**src/rtl/hub75_bcm_scanner.sv**
```systemverilog
// hub75_bcm_scanner
//   HUB75 row-scan / binary-coded-modulation sequencer. Walks (line, bit)
//   slots, handshakes plane loads with the column shift-register block,
//   and sequences blanking, latch and output-enable. The next plane's shift
//   overlaps display of the current one.
//
// Ports:
//   clk, rst          clock, synchronous active-high reset
//   enable            scan enable (0 forces IDLE)
//   interleave        0 progressive, 1 evens then odds (sampled per frame)
//   brightness        global duty (sampled per frame)
//   sr_start/sr_row/sr_bit/sr_done   shift-register load handshake
//   latch, oe_n, row_addr            panel controls
//   frame_done        one-cycle pulse after last slot of a frame
//   stall_cycles      (LED_DRV_STALL_STATS_EN only) per-frame stall count
//
// Optional feature macro: LED_DRV_STALL_STATS_EN
module hub75_bcm_scanner #(
    parameter int COLS         = 64,
    parameter int PANELS       = 1,
    parameter int ROWS         = 32,
    parameter int BCM_BITS     = 8,
    parameter int BLANK_CYCLES = 4,
    parameter int BRIGHT_W     = 8,
    localparam int SCAN = ROWS / 2,
    localparam int LW   = (SCAN > 1) ? $clog2(SCAN) : 1,
    localparam int BW   = (BCM_BITS > 1) ? $clog2(BCM_BITS) : 1
) (
    input  logic                clk,
    input  logic                rst,
    input  logic                enable,
    input  logic                interleave,
    input  logic [BRIGHT_W-1:0] brightness,
    output logic                sr_start,
    output logic [LW-1:0]       sr_row,
    output logic [BW-1:0]       sr_bit,
    input  logic                sr_done,
    output logic                latch,
    output logic                oe_n,
    output logic [LW-1:0]       row_addr,
    output logic                frame_done
`ifdef LED_DRV_STALL_STATS_EN
    ,
    output logic [15:0]         stall_cycles
`endif
);

    localparam int BASE = COLS * PANELS;
    localparam int CW   = $clog2(BASE << (BCM_BITS - 1)) + 1;
    localparam int PW   = CW + BRIGHT_W;
    localparam int BCW  = (BLANK_CYCLES > 1) ? $clog2(BLANK_CYCLES) : 1;
    localparam int HALF = (SCAN + 1) / 2;

    typedef enum logic [2:0] {S_IDLE, S_PRELOAD, S_BLANK, S_LATCH, S_DISPLAY} state_t;

    state_t              r_state;
    logic                r_sr_start, r_latch, r_oe_n, r_frame_done;
    logic [LW-1:0]       r_sr_row, r_row_addr, r_ld_pos;
    logic [BW-1:0]       r_sr_bit, r_dsp_bit;
    logic                r_pending, r_done_flag, r_dsp_last, r_ilv;
    logic [BRIGHT_W-1:0] r_bright;
    logic [BCW-1:0]      r_bcnt;
    logic [CW-1:0]       r_cnt, r_t, r_on;

    // Scan position -> physical line for the chosen order.
    function automatic logic [LW-1:0] f_line(input logic [LW-1:0] pos, input logic ilv);
        if (!ilv)
            return pos;
        if (int'(pos) < HALF)
            return LW'(2 * int'(pos));
        return LW'(2 * (int'(pos) - HALF) + 1);
    endfunction

    logic          w_accept, w_done, w_last_ld, w_disp_end, w_exit;
    logic [CW-1:0] w_t, w_on, w_cnt_nxt;
    logic [PW-1:0] w_prod;
    logic [LW-1:0] w_npos;
    logic [BW-1:0] w_nbit;

    // A done pulse counts only for an outstanding load, and never in the
    // same cycle as the sr_start that opened it.
    assign w_accept   = r_pending && !r_sr_start && sr_done;
    assign w_done     = r_done_flag || w_accept;
    assign w_last_ld  = (r_ld_pos == LW'(SCAN - 1)) && (r_sr_bit == BW'(BCM_BITS - 1));
    assign w_t        = CW'(BASE) << r_dsp_bit;
    assign w_prod     = PW'(w_t) * (PW'(r_bright) + PW'(1));
    assign w_on       = w_prod[PW-1:BRIGHT_W];
    assign w_cnt_nxt  = (r_cnt < r_t) ? r_cnt + CW'(1) : r_cnt;
    assign w_disp_end = (r_cnt + CW'(1)) >= r_t;
    assign w_exit     = (r_state == S_DISPLAY) && w_disp_end && w_done;

    always_comb begin
        w_nbit = r_sr_bit + BW'(1);
        w_npos = r_ld_pos;
        if (r_sr_bit == BW'(BCM_BITS - 1)) begin
            w_nbit = '0;
            w_npos = (r_ld_pos == LW'(SCAN - 1)) ? '0 : r_ld_pos + LW'(1);
        end
    end

    always_ff @(posedge clk) begin
        r_sr_start   <= 1'b0;
        r_latch      <= 1'b0;
        r_frame_done <= 1'b0;
        if (rst || !enable) begin
            r_state     <= S_IDLE;
            r_oe_n      <= 1'b1;
            r_row_addr  <= '0;
            r_sr_row    <= '0;
            r_sr_bit    <= '0;
            r_ld_pos    <= '0;
            r_pending   <= 1'b0;
            r_done_flag <= 1'b0;
            r_dsp_bit   <= '0;
            r_dsp_last  <= 1'b0;
            r_bcnt      <= '0;
            r_cnt       <= '0;
            r_t         <= '0;
            r_on        <= '0;
            r_ilv       <= 1'b0;
            r_bright    <= '0;
        end else begin
            if (w_accept) begin
                r_pending   <= 1'b0;
                r_done_flag <= 1'b1;
            end
            case (r_state)
                S_IDLE: begin
                    r_sr_start <= 1'b1;
                    r_sr_row   <= '0;
                    r_sr_bit   <= '0;
                    r_ld_pos   <= '0;
                    r_pending  <= 1'b1;
                    r_ilv      <= interleave;
                    r_bright   <= brightness;
                    r_state    <= S_PRELOAD;
                end
                S_PRELOAD: begin
                    if (w_done) begin
                        r_state     <= S_BLANK;
                        r_bcnt      <= '0;
                        r_oe_n      <= 1'b1;
                        r_row_addr  <= r_sr_row;
                        r_dsp_bit   <= r_sr_bit;
                        r_dsp_last  <= w_last_ld;
                        r_done_flag <= 1'b0;
                    end
                end
                S_BLANK: begin
                    r_oe_n <= 1'b1;
                    if (r_bcnt == BCW'(BLANK_CYCLES - 1)) begin
                        r_state <= S_LATCH;
                        r_latch <= 1'b1;
                        r_t     <= w_t;
                        r_on    <= w_on;
                    end else begin
                        r_bcnt <= r_bcnt + BCW'(1);
                    end
                end
                S_LATCH: begin
                    // Kick off the next plane's load as display begins; a
                    // wrap to slot 0 is the frame boundary for sampling.
                    r_state    <= S_DISPLAY;
                    r_cnt      <= '0;
                    r_oe_n     <= (r_on == '0);
                    r_sr_start <= 1'b1;
                    r_sr_row   <= f_line(w_npos, r_ilv);
                    r_sr_bit   <= w_nbit;
                    r_ld_pos   <= w_npos;
                    r_pending  <= 1'b1;
                    if (w_last_ld) begin
                        r_ilv    <= interleave;
                        r_bright <= brightness;
                    end
                end
                S_DISPLAY: begin
                    if (w_exit) begin
                        r_state      <= S_BLANK;
                        r_bcnt       <= '0;
                        r_oe_n       <= 1'b1;
                        r_row_addr   <= r_sr_row;
                        r_dsp_bit    <= r_sr_bit;
                        r_dsp_last   <= w_last_ld;
                        r_done_flag  <= 1'b0;
                        r_frame_done <= r_dsp_last;
                    end else begin
                        // Counter parks at T while stalled, forcing oe_n high.
                        r_cnt  <= w_cnt_nxt;
                        r_oe_n <= (w_cnt_nxt >= r_on);
                    end
                end
                default: r_state <= S_IDLE;
            endcase
        end
    end

`ifdef LED_DRV_STALL_STATS_EN
    logic [15:0] r_stall_acc, r_stall_out;
    logic        w_stall;
    logic [15:0] w_stall_sum;

    assign w_stall     = (r_state == S_DISPLAY) && (r_cnt == r_t);
    assign w_stall_sum = (w_stall && r_stall_acc != 16'hFFFF) ? r_stall_acc + 16'd1 : r_stall_acc;

    always_ff @(posedge clk) begin
        if (rst) begin
            r_stall_acc <= '0;
            r_stall_out <= '0;
        end else if (!enable) begin
            r_stall_acc <= '0;
        end else if (w_exit && r_dsp_last) begin
            r_stall_out <= w_stall_sum;
            r_stall_acc <= '0;
        end else begin
            r_stall_acc <= w_stall_sum;
        end
    end

    assign stall_cycles = r_stall_out;
`endif

    assign sr_start   = r_sr_start;
    assign sr_row     = r_sr_row;
    assign sr_bit     = r_sr_bit;
    assign latch      = r_latch;
    assign oe_n       = r_oe_n;
    assign row_addr   = r_row_addr;
    assign frame_done = r_frame_done;

endmodule

```
**config.mk**
```make
export PLATFORM = ihp-sg13g2
export DESIGN_NAME = hub75_bcm_scanner
export DESIGN_NICKNAME = d
export VERILOG_FILES = /design/src/rtl/hub75_bcm_scanner.sv
export SDC_FILE = /design/constraint.sdc
export NUM_CORES = 1
export LEC_CHECK = 0
export BUFFER_PORTS_ARGS = -buffer_cell sg13g2_buf_4
export CORE_UTILIZATION = 50
export CTS_CLUSTER_SIZE = 7
export DETAILED_ROUTE_END_ITERATION = 16
export GPL_ROUTABILITY_DRIVEN = 0
export PLACE_DENSITY = 0.76
export SETUP_SLACK_MARGIN = 0.5
export SYNTH_ARGS = -nofsm -noshare
export SYNTH_HDL_FRONTEND = slang
export SYNTH_SLANG_ARGS = --single-unit
export TNS_END_PERCENT = 20
```
**constraint.sdc**
```tcl
create_clock -name clk -period 4.85 [get_ports clk]
set_clock_uncertainty 0.05 [all_clocks]
set_input_delay 0.97 -clock clk [delete_from_list [all_inputs] [get_ports clk]]
set_output_delay 0.97 -clock clk [all_outputs]
set_load 0.01 [all_outputs]
```
==> results of run 1 <==
-- per-stage QoR --
stage	total power (W)	hold slack [ps]
finish	0.00160	240
global route	0.00165	244
CTS	0.00162	238
detailed placement	0.000896	233
global placement	0.000895	231
floorplan	0.000884	208
-- critical path: stages (launching register included) --
cell	delay, ps
sg13g2_dfrbpq_1	250
sg13g2_nand4_1	450
sg13g2_nor2_1	330
sg13g2_xnor2_1	120
sg13g2_a221oi_1	140
sg13g2_a21o_1	160
sg13g2_o21ai_1	60
sg13g2_a221oi_1	370
sg13g2_nand3_1	260
sg13g2_buf_1	200
sg13g2_buf_1	190
sg13g2_o21ai_1	140
sg13g2_a21o_1	130
-- cells by family after synthesis --
family,after synthesis,share of synthesized area (%)
multiplexers,9,1.58
buffers and inverters,107,8.64
AO/OA/AOI/OAI,208,20.9
flip-flops,75,35.5
XOR/XNOR,16,2.24
AND/OR/NAND/NOR,362,31.1
other,1,0.0701
-- worst max path at each step --
| stage | start | to | slack [ps] |
|---|---|---|---|
| 5_1_grt | r_cnt[7]$_SDFFE_PP0P_ | r_cnt[3]$_SDFFE_PP0P_ | 1650 |
| 2_1_floorplan | sr_done | r_cnt[6]$_SDFFE_PP0P_ | 2560 |
| 3_5_place_dp | r_cnt[7]$_SDFFE_PP0P_ | r_cnt[3]$_SDFFE_PP0P_ | 1980 |
| 3_3_place_gp | sr_done | r_dsp_bit[2]$_SDFFE_PP0P_ | 2150 |
| 6_report | r_cnt[7]$_SDFFE_PP0P_ | r_cnt[3]$_SDFFE_PP0P_ | 1890 |
| 4_1_cts | r_cnt[7]$_SDFFE_PP0P_ | r_cnt[3]$_SDFFE_PP0P_ | 1960 |
-- final cells by class --
cell class | count | area (sq um)
clock buffers | 17 | 749
clock inverters | 5 | 27.2
fillers | 1109 | 8320
inverters | 29 | 158
multi-input cells | 595 | 5780
flip-flops and latches | 75 | 3670
tie cells | 75 | 544
repair buffers | 86 | 820
-- power groups by stage --
stage / Sequential [W] / Combinational, W / Clock (W)
final: 0.000845 / 0.0000450 / 0.000714
after global routing: 0.000845 / 0.0000502 / 0.000750
after CTS: 0.000845 / 0.0000437 / 0.000726
after detailed placement: 0.000853 / 0.0000434 / 0
after global placement: 0.000852 / 0.0000425 / 0
after floorplan: 0.000850 / 0.0000345 / 0
-- cells in the final DEF, fill, tap and decap left out, drive strengths merged --
master  instances
nand3          26
nor2           97
nand3b          7
a21oi          78
nor2b          20
tiehi          75
xor2            1
or2             5
and4            3
inv            34
or3             5
nor4           20
and3            5
buf           103
a21o           24
nand2          76
nor3           32
mux2            9
a221oi         25
and2           20
nand4          13
nand2b         31
o21ai          61
xnor2          15
a22oi          20
or4             2
dfrbpq         75
-- sequential cells by signal (all words and copies together), names as in the netlist, 2 cells and up --
| signal | count |
|---|---|
| r_ld_pos | 4 |
| r_on | 14 |
| r_t | 8 |
| r_dsp_bit | 3 |
| row_addr | 4 |
| r_state | 3 |
| sr_row | 4 |
| sr_bit | 3 |
| r_bright | 8 |
| r_bcnt | 2 |
| r_cnt | 14 |
-- layer usage --
| layer | GRT usage, % | vias up |
|---|---|---|
| Metal2 | 21.8 | 2543 |
| Metal5 | 0 | - |
| Metal3 | 13.2 | 226 |
| Metal4 | 0.563 | 3 |
| Metal1 | - | 2898 |
==> impl_summary.log, run 1 <==
[metrics] Routed Metal2 length: about 10,000 um
[metrics] worst-case clock buffer depth: 2
[metrics] most frequent cell after synthesis: sg13g2_nor2_1
[metrics] violations in the final reports: max-fanout violations
[metrics] R2R Setup Slk: 1890 ps
[metrics] dominant register cell in the synthesized netlist: sg13g2_dfrbpq_1
[metrics] switching portion of total power: 15.5%
[metrics] Metal3 Routed Length: around 8500 um
[metrics] number of instances on the worst hold path: 1
[metrics] number of vias per cell: ~6.4
[metrics] global-route wire length before repair: about 33,000 um
[metrics] Setup violations, final: 0
[metrics] number of buffers added by the clock tree synthesis step: 17
[metrics] area share of the leading cell type in the synthesized netlist: 35.5%
[metrics] Post-DRT Antenna Nets: 0
[metrics] Hold Crit Class: flip-flop to flip-flop
[metrics] total number of yosys warnings: 1
[metrics] crit path capture type: flip-flop
[metrics] CTS Sinks: 75
[metrics] CP Class: flip-flop to flip-flop
[metrics] Final min period: 2960 ps
[metrics] floorplan die area: 0.0320 sq mm
[metrics] number of rows in the core area: 37
[metrics] WHS Endpoint: frame_done$_SDFF_PP0_
[metrics] TNS Setup: 0 ps
[metrics] Tcrit/Tclk final: 61.0%
[metrics] slew margin rel.: about 81%
[metrics] number of I/O pins: 28
[metrics] Slew Limit Fails: 0
[metrics] portion of total power attributed to combinational logic: about 2.8%
[metrics] top metal layer carrying routed signals: Metal5
[metrics] Area contributors post-synth: sg13g2_dfrbpq_1 35%, sg13g2_nor2_1 6.7%, sg13g2_a21oi_1 6.6%
[metrics] ratio of cells with drive above 1 in the final layout: roughly 6.6%
[metrics] combined area of all synthesized cells: ~0.010 sq mm
[metrics] number of tapcells: 0
[metrics] Routed wire per std cell: roughly 23 um
[metrics] antenna violations before repair: 0
[metrics] net load switching power: approximately 0.00025 W
[metrics] clock tree root buffer cell: sg13g2_buf_8
[metrics] number of remaining DRC errors: 0
[metrics] required time of the critical path: ~5000 ps
[metrics] Static Leak: slightly below 600 nW
[metrics] Least-Margin Pin Slew: between 400 and 500 ps
[metrics] result of the run: finished, violations left
[metrics] effective utilization at floorplan: a little over 50%
[metrics] violation count after the first detailed-route iteration: ~370
[metrics] maximum clock frequency: 338 MHz
[metrics] Fin. Hold Viols: 0
[metrics] number of distinct library cells after synthesis: 35
[metrics] pin count of the biggest net entering global routing: 17
[metrics] Max IR drop VDD: ~1.5 mV
[metrics] Synth Instances: between 700 and 800
[metrics] area of the core: approximately 0.02 sq mm
[metrics] net total in the final layout: around 890
[metrics] number of gates given a new drive strength after cts: 0
[metrics] Die Y-Extent: 179 um
[metrics] deepest level of the CTS H-tree: 4
[metrics] number of global-route vias before repair: 5,356
[metrics] total instance count after detailed placement: between 800 and 900
[metrics] RSZ-0062 raised after global routing: no
[metrics] area of all placed cells without fillers: about 0.012 sq mm
[metrics] CTS clk-pin slew, worst paths: 30 ps
[metrics] P&R area growth vs syn: 13.5%
[metrics] Power Internal: between 0.001 and 0.0015 W
[metrics] x dimension of the die: 179 um
[metrics] power density normalized to cell area: roughly 140 mW/mm^2
[metrics] vias after detailed routing: 5,670
[metrics] Worst Hold Launch: r_dsp_last$_SDFFE_PP0P_
[metrics] antenna diode count: 0
[metrics] Metal4 Routed Length: ~1200 um
[metrics] critical path peak fanout: 8
[metrics] number of detailed-routing iterations run before antenna repair: 4
[metrics] max-fanout violation count: 1
[metrics] endpoint arrival time on the critical path: slightly above 3000 ps
[metrics] # Max-Cap Violations: 0
[metrics] sort of element at the start of the critical path: flip-flop
[metrics] part of the power in the clock network: 44.5%
[metrics] WL final: between 20,000 and 25,000 um
[metrics] hold-fix buffer count after cts: 0
[metrics] r2r startpoint: r_cnt[7]$_SDFFE_PP0P_
[metrics] number of non-filler instances in the completed layout: a little under 900
[metrics] FF+latch count, synth: 75
[metrics] worst setup slack after layout: ~1900 ps
[metrics] syn_area_per_cell: around 13 sq um
[metrics] number of post-CTS setup repair buffers: 0
[metrics] TritonCTS clock tree: built
[metrics] worst slack after detailed placement: about 2000 ps
[metrics] RR Endpoint: r_cnt[3]$_SDFFE_PP0P_
[metrics] total track usage: 8.66%
[metrics] Port Buffers: 27
[metrics] most used standard cells in the synthesized netlist: 96 x sg13g2_nor2_1, 76 x sg13g2_nand2_1, 75 x sg13g2_a21oi_1, 75 x sg13g2_dfrbpq_1, 61 x sg13g2_o21ai_1
[metrics] clock latency at the later pin of the worst-skew pair: around 300 ps
[metrics] gr ovfl total: 0
[metrics] detailed placer's ending HPWL: between 15,000 and 20,000 um
[metrics] fraction of the yosys area taken by sequential cells: a little over a third
[metrics] fraction of power consumed by sequential logic: 52.7%
[metrics] cell taking the most area after synthesis: sg13g2_dfrbpq_1
[metrics] dpl cell area: around 0.011 sq mm
[metrics] Layout Utilization: between 50% and 60%
[metrics] Register-to-Register Path Depth: 12
(Power assumes the default switching activity.)
==> inputs of run 2 (changes only) <==
--- a/config.mk
+++ b/config.mk
@@ -5,12 +5,13 @@
 export SDC_FILE = /design/constraint.sdc
 export NUM_CORES = 1
 export LEC_CHECK = 0
+export ABC_AREA = 1
 export BUFFER_PORTS_ARGS = -buffer_cell sg13g2_buf_4
 export CORE_UTILIZATION = 50
 export CTS_CLUSTER_SIZE = 7
 export DETAILED_ROUTE_END_ITERATION = 16
 export GPL_ROUTABILITY_DRIVEN = 0
-export PLACE_DENSITY = 0.76
+export PLACE_DENSITY = 0.8
 export SETUP_SLACK_MARGIN = 0.5
 export SYNTH_ARGS = -nofsm -noshare
 export SYNTH_HDL_FRONTEND = slang
==> constraint.sdc (replaced) <==
create_clock -name clk -period 2.4 [get_ports clk]
set_clock_uncertainty 0.05 [all_clocks]
set_input_delay 0.48 -clock clk [delete_from_list [all_inputs] [get_ports clk]]
set_output_delay 0.48 -clock clk [all_outputs]
set_load 0.01 [all_outputs]
==> run 2 against run 1 <==
Net effect:
- the flow still finishes with violations (max-fanout violations)
- sequential power grew 100%
- sequential cell count is the same
- worst hold slack gained 14 ps
- utilization grew 2.8 points
- die area shrank 15%
- combinational power grew to 2.9 times the previous value
- area after synthesis shrank 18%
- synthesized cell count shrank 17%
- clock power grew 20%
- power grew 69%
- global-route usage shrank 0.36 points
- critical path type unchanged
- largest cell class unchanged
- highest routed layer unchanged
==> impl_summary.log, run 2 <==
[metrics] commonest cells after routing, fill and taps aside: 110 x sg13g2_nand2_1, 98 x sg13g2_inv_1, 76 x sg13g2_a21oi_1, 75 x sg13g2_tiehi, 71 x sg13g2_dfrbpq_1
[metrics] dominant register cell in the synthesized netlist: sg13g2_dfrbpq_1
[metrics] WL final: 16,200 um (-20%)
[metrics] most frequent cell after synthesis: sg13g2_nand2_1
[metrics] most used standard cells in the synthesized netlist: 115 x sg13g2_nand2_1, 96 x sg13g2_inv_1, 81 x sg13g2_a21oi_1
[metrics] post-synthesis xor/xnor area fraction: 2.23% (-0.014 points)
[metrics] RSZ-0062 raised after global routing: yes
[metrics] syn_area_per_cell: 13.1 sq um (-1.8%)
[metrics] power density normalized to cell area: 265 mW/mm^2 (+94%)
[metrics] P&R area growth vs syn: 20.8%
[metrics] most common library cell in the layout ignoring fill and taps: sg13g2_nand2_1
[metrics] antenna diode count: 0 (unchanged)
[metrics] portion of netlist area occupied by mux cells: 0% (-1.6 points)
[metrics] number of remaining DRC errors: 0 (unchanged)
[metrics] top metal layer carrying routed signals: Metal5
[metrics] Fin. Hold Viols: 0 (unchanged)
[metrics] largest registers: r_cnt: 14 flops, r_on: 14 flops
[metrics] slew margin rel.: 76.8% (-4.3 points)
[metrics] TritonCTS clock tree: built
[metrics] total number of yosys warnings: 1 (unchanged)
[metrics] Setup violations, final: 0 (unchanged)
[metrics] dominant combinational cell family by area after synthesis: simple AND/OR/NAND/NOR gates
[metrics] floorplan die area: 0.0273 sq mm (-15%)
[metrics] Port Buffers: 27 (unchanged)
[metrics] Tcrit/Tclk final: 90.7% (+30 points)
[metrics] CTS clk-pin slew, worst paths: 30 ps (about the same)
[metrics] CP Class: flip-flop to flip-flop
[metrics] CTS Sinks: 75 (unchanged)
[metrics] Area contributors post-synth: sg13g2_dfrbpq_1 43%, sg13g2_nand2_1 9.9%, sg13g2_a21oi_1 8.7%
[metrics] gr ovfl total: 0 (unchanged)
[metrics] fill cell instance count of the final layout: 904 (-18%)
[metrics] x dimension of the die: 165 um (-7.7%)
[metrics] total track usage: 8.30% (-0.36 points)
[metrics] hold-fix buffer count after cts: 0 (unchanged)
[metrics] Routed wire per std cell: 20.0 um (-13%)
[metrics] global-route wire length before repair: 26,300 um (-19%)
[metrics] combined area of all synthesized cells: 0.00846 sq mm (-18%)
[metrics] max-fanout violation count: 1 (unchanged)
[metrics] FF+latch count, synth: 75 (unchanged)
[metrics] number of I/O pins: 28 (unchanged)
[metrics] endpoint arrival time on the critical path: 2330 ps (-750 ps)
[metrics] violation count after the first detailed-route iteration: 476 (+30%)
[metrics] number of rows in the core area: 34 (-8.1%)
[metrics] Post-DRT Antenna Nets: 0 (unchanged)
[metrics] Hold Crit Class: flip-flop to flip-flop
[metrics] number of tapcells: 0 (unchanged)
[metrics] crit path capture type: flip-flop
[metrics] number of vias per cell: 5.78 (-10%)
[metrics] area share of the leading cell type in the synthesized netlist: 43.4% (+7.9 points)
[metrics] fraction of the yosys area taken by sequential cells: 43.4% (+7.9 points)
[metrics] TNS Setup: 0 ps (unchanged)
[metrics] number of distinct library cells after synthesis: 31 (-11%)
[metrics] critical path peak fanout: 7 (-1)
[metrics] Routed Metal2 length: 8500 um (-18%)
[metrics] Slew Limit Fails: 0 (unchanged)
[metrics] Die Y-Extent: 165 um (-7.7%)
[metrics] ratio of cells with drive above 1 in the final layout: 12.6% (+6.0 points)
[metrics] deepest level of the CTS H-tree: 4 (unchanged)
[metrics] # Max-Cap Violations: 0 (unchanged)
[metrics] clock tree root buffer cell: sg13g2_buf_4
[metrics] total design power: 0.00270 W (+69%)
[metrics] Final min period: 2180 ps (-778 ps)
[metrics] required time of the critical path: 2560 ps (-2420 ps)
[metrics] vias after detailed routing: 4,694 (-17%)
[metrics] pin count of the biggest net entering global routing: 17 (unchanged)
[metrics] cell taking the most area after synthesis: sg13g2_dfrbpq_1
[metrics] simple-gate share of the synthesized area: 24.8% (-6.2 points)
[metrics] Hold Worst Slack: 254 ps (+14.2 ps)
[metrics] Layout Utilization: 61.4% (+2.8 points)
[metrics] violations in the final reports: max-fanout violations
[metrics] detailed placer's ending HPWL: 12,000 um (-24%)
[metrics] antenna violations before repair: 0 (unchanged)
[metrics] maximum clock frequency: 459 MHz (+36%)
[metrics] net total in the final layout: 822 (-7.8%)
[metrics] area of the core: 0.0167 sq mm (-17%)
[metrics] result of the run: finished, violations left
[metrics] Metal3 Routed Length: 6520 um (-23%)
[metrics] Static Leak: 449 nW (-22%)
[metrics] post-synthesis compound-gate area fraction: 20.0% (-0.93 points)
[metrics] area of all placed cells without fillers: 0.0102 sq mm (-13%)
[metrics] number of buffers added by the clock tree synthesis step: 17 (unchanged)
[metrics] Least-Margin Pin Slew: 582 ps (+107 ps)
[metrics] effective utilization at floorplan: 50.8% (-0.76 points)
[metrics] sort of element at the start of the critical path: flip-flop
[metrics] Metal4 Routed Length: 1180 um (-3.4%)
[metrics] Synth Instances: 648 (-17%)
[metrics] worst-case clock buffer depth: 2 (unchanged)
[metrics] clock latency at the later pin of the worst-skew pair: 330 ps (+30 ps)
[metrics] Max IR drop VDD: 7.36 mV (+390%)
[metrics] dpl cell area: 0.00943 sq mm (-14%)
[metrics] number of detailed-routing iterations run before antenna repair: 5 (+1)
[metrics] number of global-route vias before repair: 4,512 (-16%)
-- run 2: cell types whose count changed after synthesis, moves of 24 or more --
cell,previous run,this run
sg13g2_nor2_1,96,64
sg13g2_nand2_1,76,115
sg13g2_inv_1,29,96
sg13g2_a21o_1,24,0
sg13g2_buf_1,53,20
-- run 2: routing by layer --
metal,up-vias,track usage (%)
Metal5,-,0
Metal4,2,0.355
Metal1,2436,-
Metal2,2038,21.9
Metal3,218,12.1
-- run 2: kinds of logic after synthesis --
group                  after synthesis
AND/OR/NAND/NOR                    259
XOR/XNOR                            13
other                                1
AO/OA/AOI/OAI                      172
flip-flops                          75
buffers and inverters              128
-- run 2: repair_timing --
item / in CTS / in global routing
setup buffers: 16 / 20
setup endpoints to repair: 37 / 45
resized for setup: 6 / 23
pin swaps: 8 / 10
-- run 2: through the flow --
step                instances  setup slack (ps)
finish                    812               222
global route              812              86.4
CTS                       792               287
detailed placement        754               147
global placement          754               243
floorplan                 722               445
-- run 2: area by class of cell --
class / instances / area, sq um / area share (%)
Timing Repair Buffer: 92 / 916 / 8.97
Tie cell: 75 / 544 / 5.33
Multi-Input combinational cell: 444 / 4060 / 39.7
Clock inverter: 5 / 27.2 / 0.266
Clock buffer: 17 / 392 / 3.83
Sequential cell: 75 / 3680 / 36.0
Inverter: 104 / 601 / 5.88
-- run 2: path summary, 6_finish.rpt --
| kind | startpoint | end | slack (ps) | depth (start not counted) |
|---|---|---|---|---|
| setup / recovery | r_cnt[2]$_SDFFE_PP0P_ | row_addr[3]$_SDFFE_PP0P_ | 220 | 19 |
| setup reg to reg | r_cnt[2]$_SDFFE_PP0P_ | row_addr[3]$_SDFFE_PP0P_ | 220 | 19 |
| hold / removal | r_pending$_SDFFE_PP0P_ | r_pending$_SDFFE_PP0P_ | 250 | 2 |
| hold reg to reg | r_pending$_SDFFE_PP0P_ | r_pending$_SDFFE_PP0P_ | 250 | 2 |
-- run 2: where the power goes --
group / internal [W] / total (W) / switching (W)
Combinational: 0.0000407 / 0.000130 / 0.0000887
Sequential: 0.00171 / 0.00172 / 0.00000928
Clock: 0.000508 / 0.000854 / 0.000345
-- run 2: worst max-delay path, stage by stage, from the launching register on --
cell and delay [ps]:
sg13g2_dfrbpq_2 190, sg13g2_nand2_2 60, sg13g2_nor3_2 120, sg13g2_nand3_1 120, sg13g2_nand3b_1 170, sg13g2_nor2_2 100, sg13g2_nand2_2 80, sg13g2_inv_4 40
sg13g2_nand3_1 130, sg13g2_xnor2_1 140, sg13g2_buf_1 110, sg13g2_nor2_2 40, sg13g2_nor3_2 80, sg13g2_nand2_2 80, sg13g2_nand2_2 70, sg13g2_nand2_2 90
sg13g2_nor2_2 120, sg13g2_buf_8 110, sg13g2_o21ai_1 50, sg13g2_a21oi_1 90
==> inputs of run 3 (changes only) <==
--- a/config.mk
+++ b/config.mk
@@ -11,7 +11,7 @@
 export CTS_CLUSTER_SIZE = 7
 export DETAILED_ROUTE_END_ITERATION = 16
 export GPL_ROUTABILITY_DRIVEN = 0
-export PLACE_DENSITY = 0.8
+export PLACE_DENSITY = 0.77
 export SETUP_SLACK_MARGIN = 0.5
 export SYNTH_ARGS = -nofsm -noshare
 export SYNTH_HDL_FRONTEND = slang
==> constraint.sdc (replaced) <==
create_clock -name clk -period 2.6 [get_ports clk]
set_clock_uncertainty 0.05 [all_clocks]
set_input_delay 0.52 -clock clk [delete_from_list [all_inputs] [get_ports clk]]
set_output_delay 0.52 -clock clk [all_outputs]
set_load 0.01 [all_outputs]
==> run 3 against run 2 <==
Net effect:
- the flow still finishes with violations (max-fanout violations)
- worst hold slack improved by 4.3 ps
- final area barely moved
- clock power fell by 8.2%
- wire length rose by 1.8%
- setup slack improved by 170 ps
- non-clock buffer count rose by 5
- utilization barely moved
- sequential power fell by 8%
- maximum frequency fell by 1.4%
- power fell by 7.8%
- via count rose by 1.3%
- clock-buffer cell count did not move
==> impl_summary.log, run 3 (synthesis results as in run 2) <==
[metrics] TritonCTS clock tree: built
[metrics] maximum clock frequency: 453 MHz (-1.4%)
[metrics] area of the core: 0.0167 sq mm (unchanged)
[metrics] deepest level of the CTS H-tree: 4 (unchanged)
[metrics] Max IR drop VDD: 2.63 mV (-64%)
[metrics] number of detailed-routing iterations run before antenna repair: 4 (-1)
[metrics] x dimension of the die: 165 um (unchanged)
[metrics] Hold Crit Class: flip-flop to flip-flop
[metrics] Hold Worst Slack: 258 ps (+4.27 ps)
[metrics] gr ovfl total: 0 (unchanged)
[metrics] endpoint arrival time on the critical path: 2350 ps (+20 ps)
[metrics] detailed placer's ending HPWL: 12,000 um (+0.33%)
[metrics] Least-Margin Pin Slew: 621 ps (+38.6 ps)
[metrics] TNS Setup: 0 ps (unchanged)
[metrics] CTS Sinks: 75 (unchanged)
[metrics] Routed wire per std cell: 20.2 um (+1.2%)
[metrics] area occupied by multi-input gates: 0.00403 sq mm (-0.76%)
[metrics] hold-fix buffer count after cts: 0 (unchanged)
[metrics] Tcrit/Tclk final: 84.9% (-5.8 points)
[metrics] CTS clk-pin slew, worst paths: 30 ps (about the same)
[metrics] Sequential cell area: 0.00368 sq mm (about the same)
[metrics] number of remaining DRC errors: 0 (unchanged)
[metrics] max-fanout violation count: 1 (unchanged)
[metrics] largest registers: r_cnt: 14 flops, r_on: 14 flops
[metrics] slew margin rel.: 75.2% (-1.5 points)
[metrics] violations in the final reports: max-fanout violations
[metrics] power density normalized to cell area: 244 mW/mm^2 (-7.8%)
[metrics] required time of the critical path: 2740 ps (+180 ps)
[metrics] Fin. Hold Viols: 0 (unchanged)
[metrics] area of all placed cells without fillers: 0.0102 sq mm (about the same)
[metrics] number of global-route vias before repair: 4,481 (-0.69%)
[metrics] vias after detailed routing: 4,757 (+1.3%)
[metrics] critical path peak fanout: 3 (-4)
[metrics] worst setup slack after layout: 392 ps (+169 ps)
[metrics] fill cell instance count of the final layout: 892 (-1.3%)
[metrics] Port Buffers: 27 (unchanged)
[metrics] antenna violations before repair: 0 (unchanged)
[metrics] number of vias per cell: 5.82 (+0.72%)
[metrics] number of buffers added by the clock tree synthesis step: 17 (unchanged)
[metrics] P&R area growth vs syn: 20.8% (about the same)
[metrics] floorplan die area: 0.0273 sq mm (unchanged)
[metrics] Die Y-Extent: 165 um (unchanged)
[metrics] result of the run: finished, violations left
[metrics] RSZ-0062 raised after global routing: yes
[metrics] sort of element at the start of the critical path: flip-flop
[metrics] clock tree root buffer cell: sg13g2_buf_4
[metrics] worst slack after detailed placement: 213 ps (+66.1 ps)
[metrics] number of I/O pins: 28 (unchanged)
[metrics] global-route wire length before repair: 26,700 um (+1.4%)
[metrics] pin count of the biggest net entering global routing: 17 (unchanged)
[metrics] total track usage: 8.48% (+0.19 points)
[metrics] Post-DRT Antenna Nets: 0 (unchanged)
[metrics] dpl cell area: 0.00938 sq mm (-0.52%)
[metrics] antenna diode count: 0 (unchanged)
[metrics] Setup violations, final: 0 (unchanged)
[metrics] Slew Limit Fails: 0 (unchanged)
[metrics] most common library cell in the layout ignoring fill and taps: sg13g2_nand2_1
[metrics] Static Leak: 450 nW (+0.39%)
[metrics] # Max-Cap Violations: 0 (unchanged)
[metrics] ratio of cells with drive above 1 in the final layout: 11.9% (-0.69 points)
[metrics] number of tapcells: 0 (unchanged)
[metrics] number of rows in the core area: 34 (unchanged)
[metrics] violation count after the first detailed-route iteration: 397 (-17%)
[metrics] CP Class: flip-flop to flip-flop
[metrics] WL final: 16,500 um (+1.8%)
[metrics] commonest cells after routing, fill and taps aside: 111 x sg13g2_nand2_1, 98 x sg13g2_inv_1, 77 x sg13g2_a21oi_1, 75 x sg13g2_tiehi, 70 x sg13g2_dfrbpq_1
[metrics] crit path capture type: flip-flop
[metrics] Final min period: 2210 ps (+30.5 ps)
[metrics] net total in the final layout: 827 (+0.61%)
[metrics] clock latency at the later pin of the worst-skew pair: 330 ps (about the same)
[metrics] worst-case clock buffer depth: 2 (unchanged)
[metrics] effective utilization at floorplan: 50.8% (unchanged)
==> run 3: cell types whose count changed in the layout (fill, tap and decap cells not counted), sizes merged <==
cell / change
buf: +5
==> run 3: worst max-delay path, stage by stage, from the launching register on <==
cell and delay, ps:
sg13g2_dfrbpq_2 200, sg13g2_inv_4 30, sg13g2_nor3_2 110, sg13g2_nand3_1 120
sg13g2_nand3b_1 170, sg13g2_nor2_2 90, sg13g2_nand2_2 80, sg13g2_buf_1 90
sg13g2_o21ai_1 140, sg13g2_nand2_1 130, sg13g2_a21oi_2 80, sg13g2_nand2_1 50
sg13g2_nand3_1 50, sg13g2_nand2_2 70, sg13g2_nand2_2 70, sg13g2_nand2_2 60
sg13g2_buf_1 90, sg13g2_nor2_1 70, sg13g2_and3_1 150, sg13g2_nor2_1 50
sg13g2_nor3_1 110
==> run 3: repair_timing <==
item	CTS	global route
hold endpoints to repair	0	0
pin swaps	8	12
endpoints found under the setup margin	27	36
setup buffers	27	16
gates resized for setup	10	18
==> run 3: per-stage QoR <==
stage	std cells	utilization [%]	power, W
final	817	61.4	0.00249
after global routing	817	61.4	0.00257
after CTS	801	60.2	0.00250
after detailed placement	752	56.3	0.00171
after global placement	752	56.3	0.00171
after floorplan	722	-	0.00168
==> run 3: cell type report <==
class / count / area share [%]
clock inverter: 5 / 0.266
clock buffer: 17 / 3.83
inverter: 104 / 5.88
timing repair buffer: 97 / 9.27
multi-input combinational: 444 / 39.4
sequential: 75 / 36.0
tie: 75 / 5.32
==> run 3: path summary, 6_finish.rpt <==
kind | startpoint | end | slack [ps] | cells after the start
worst max-delay path | r_cnt[4]$_SDFFE_PP0P_ | r_bcnt[1]$_SDFFE_PP0P_ | 390 | 20
worst min-delay path | r_t[6]$_SDFFE_PP0P_ | r_t[6]$_SDFFE_PP0P_ | 260 | 2
worst max register to register | r_cnt[4]$_SDFFE_PP0P_ | r_bcnt[1]$_SDFFE_PP0P_ | 390 | 20
worst min register to register | r_t[6]$_SDFFE_PP0P_ | r_t[6]$_SDFFE_PP0P_ | 260 | 2
==> run 3: layer usage <==
layer,vias up,global-route usage [%],wire length [um]
Metal3,204,12.5,6730
Metal1,2450,-,-
Metal5,-,0,1
Metal2,2101,22.3,8730
Metal4,2,0.271,1030
==> run 3: power breakdown <==
group / internal, W / switching (W)
Sequential: 0.00158 / 0.00000829
Combinational: 0.0000396 / 0.0000824
Clock: 0.000469 / 0.000314
Total: 0.00209 / 0.000405
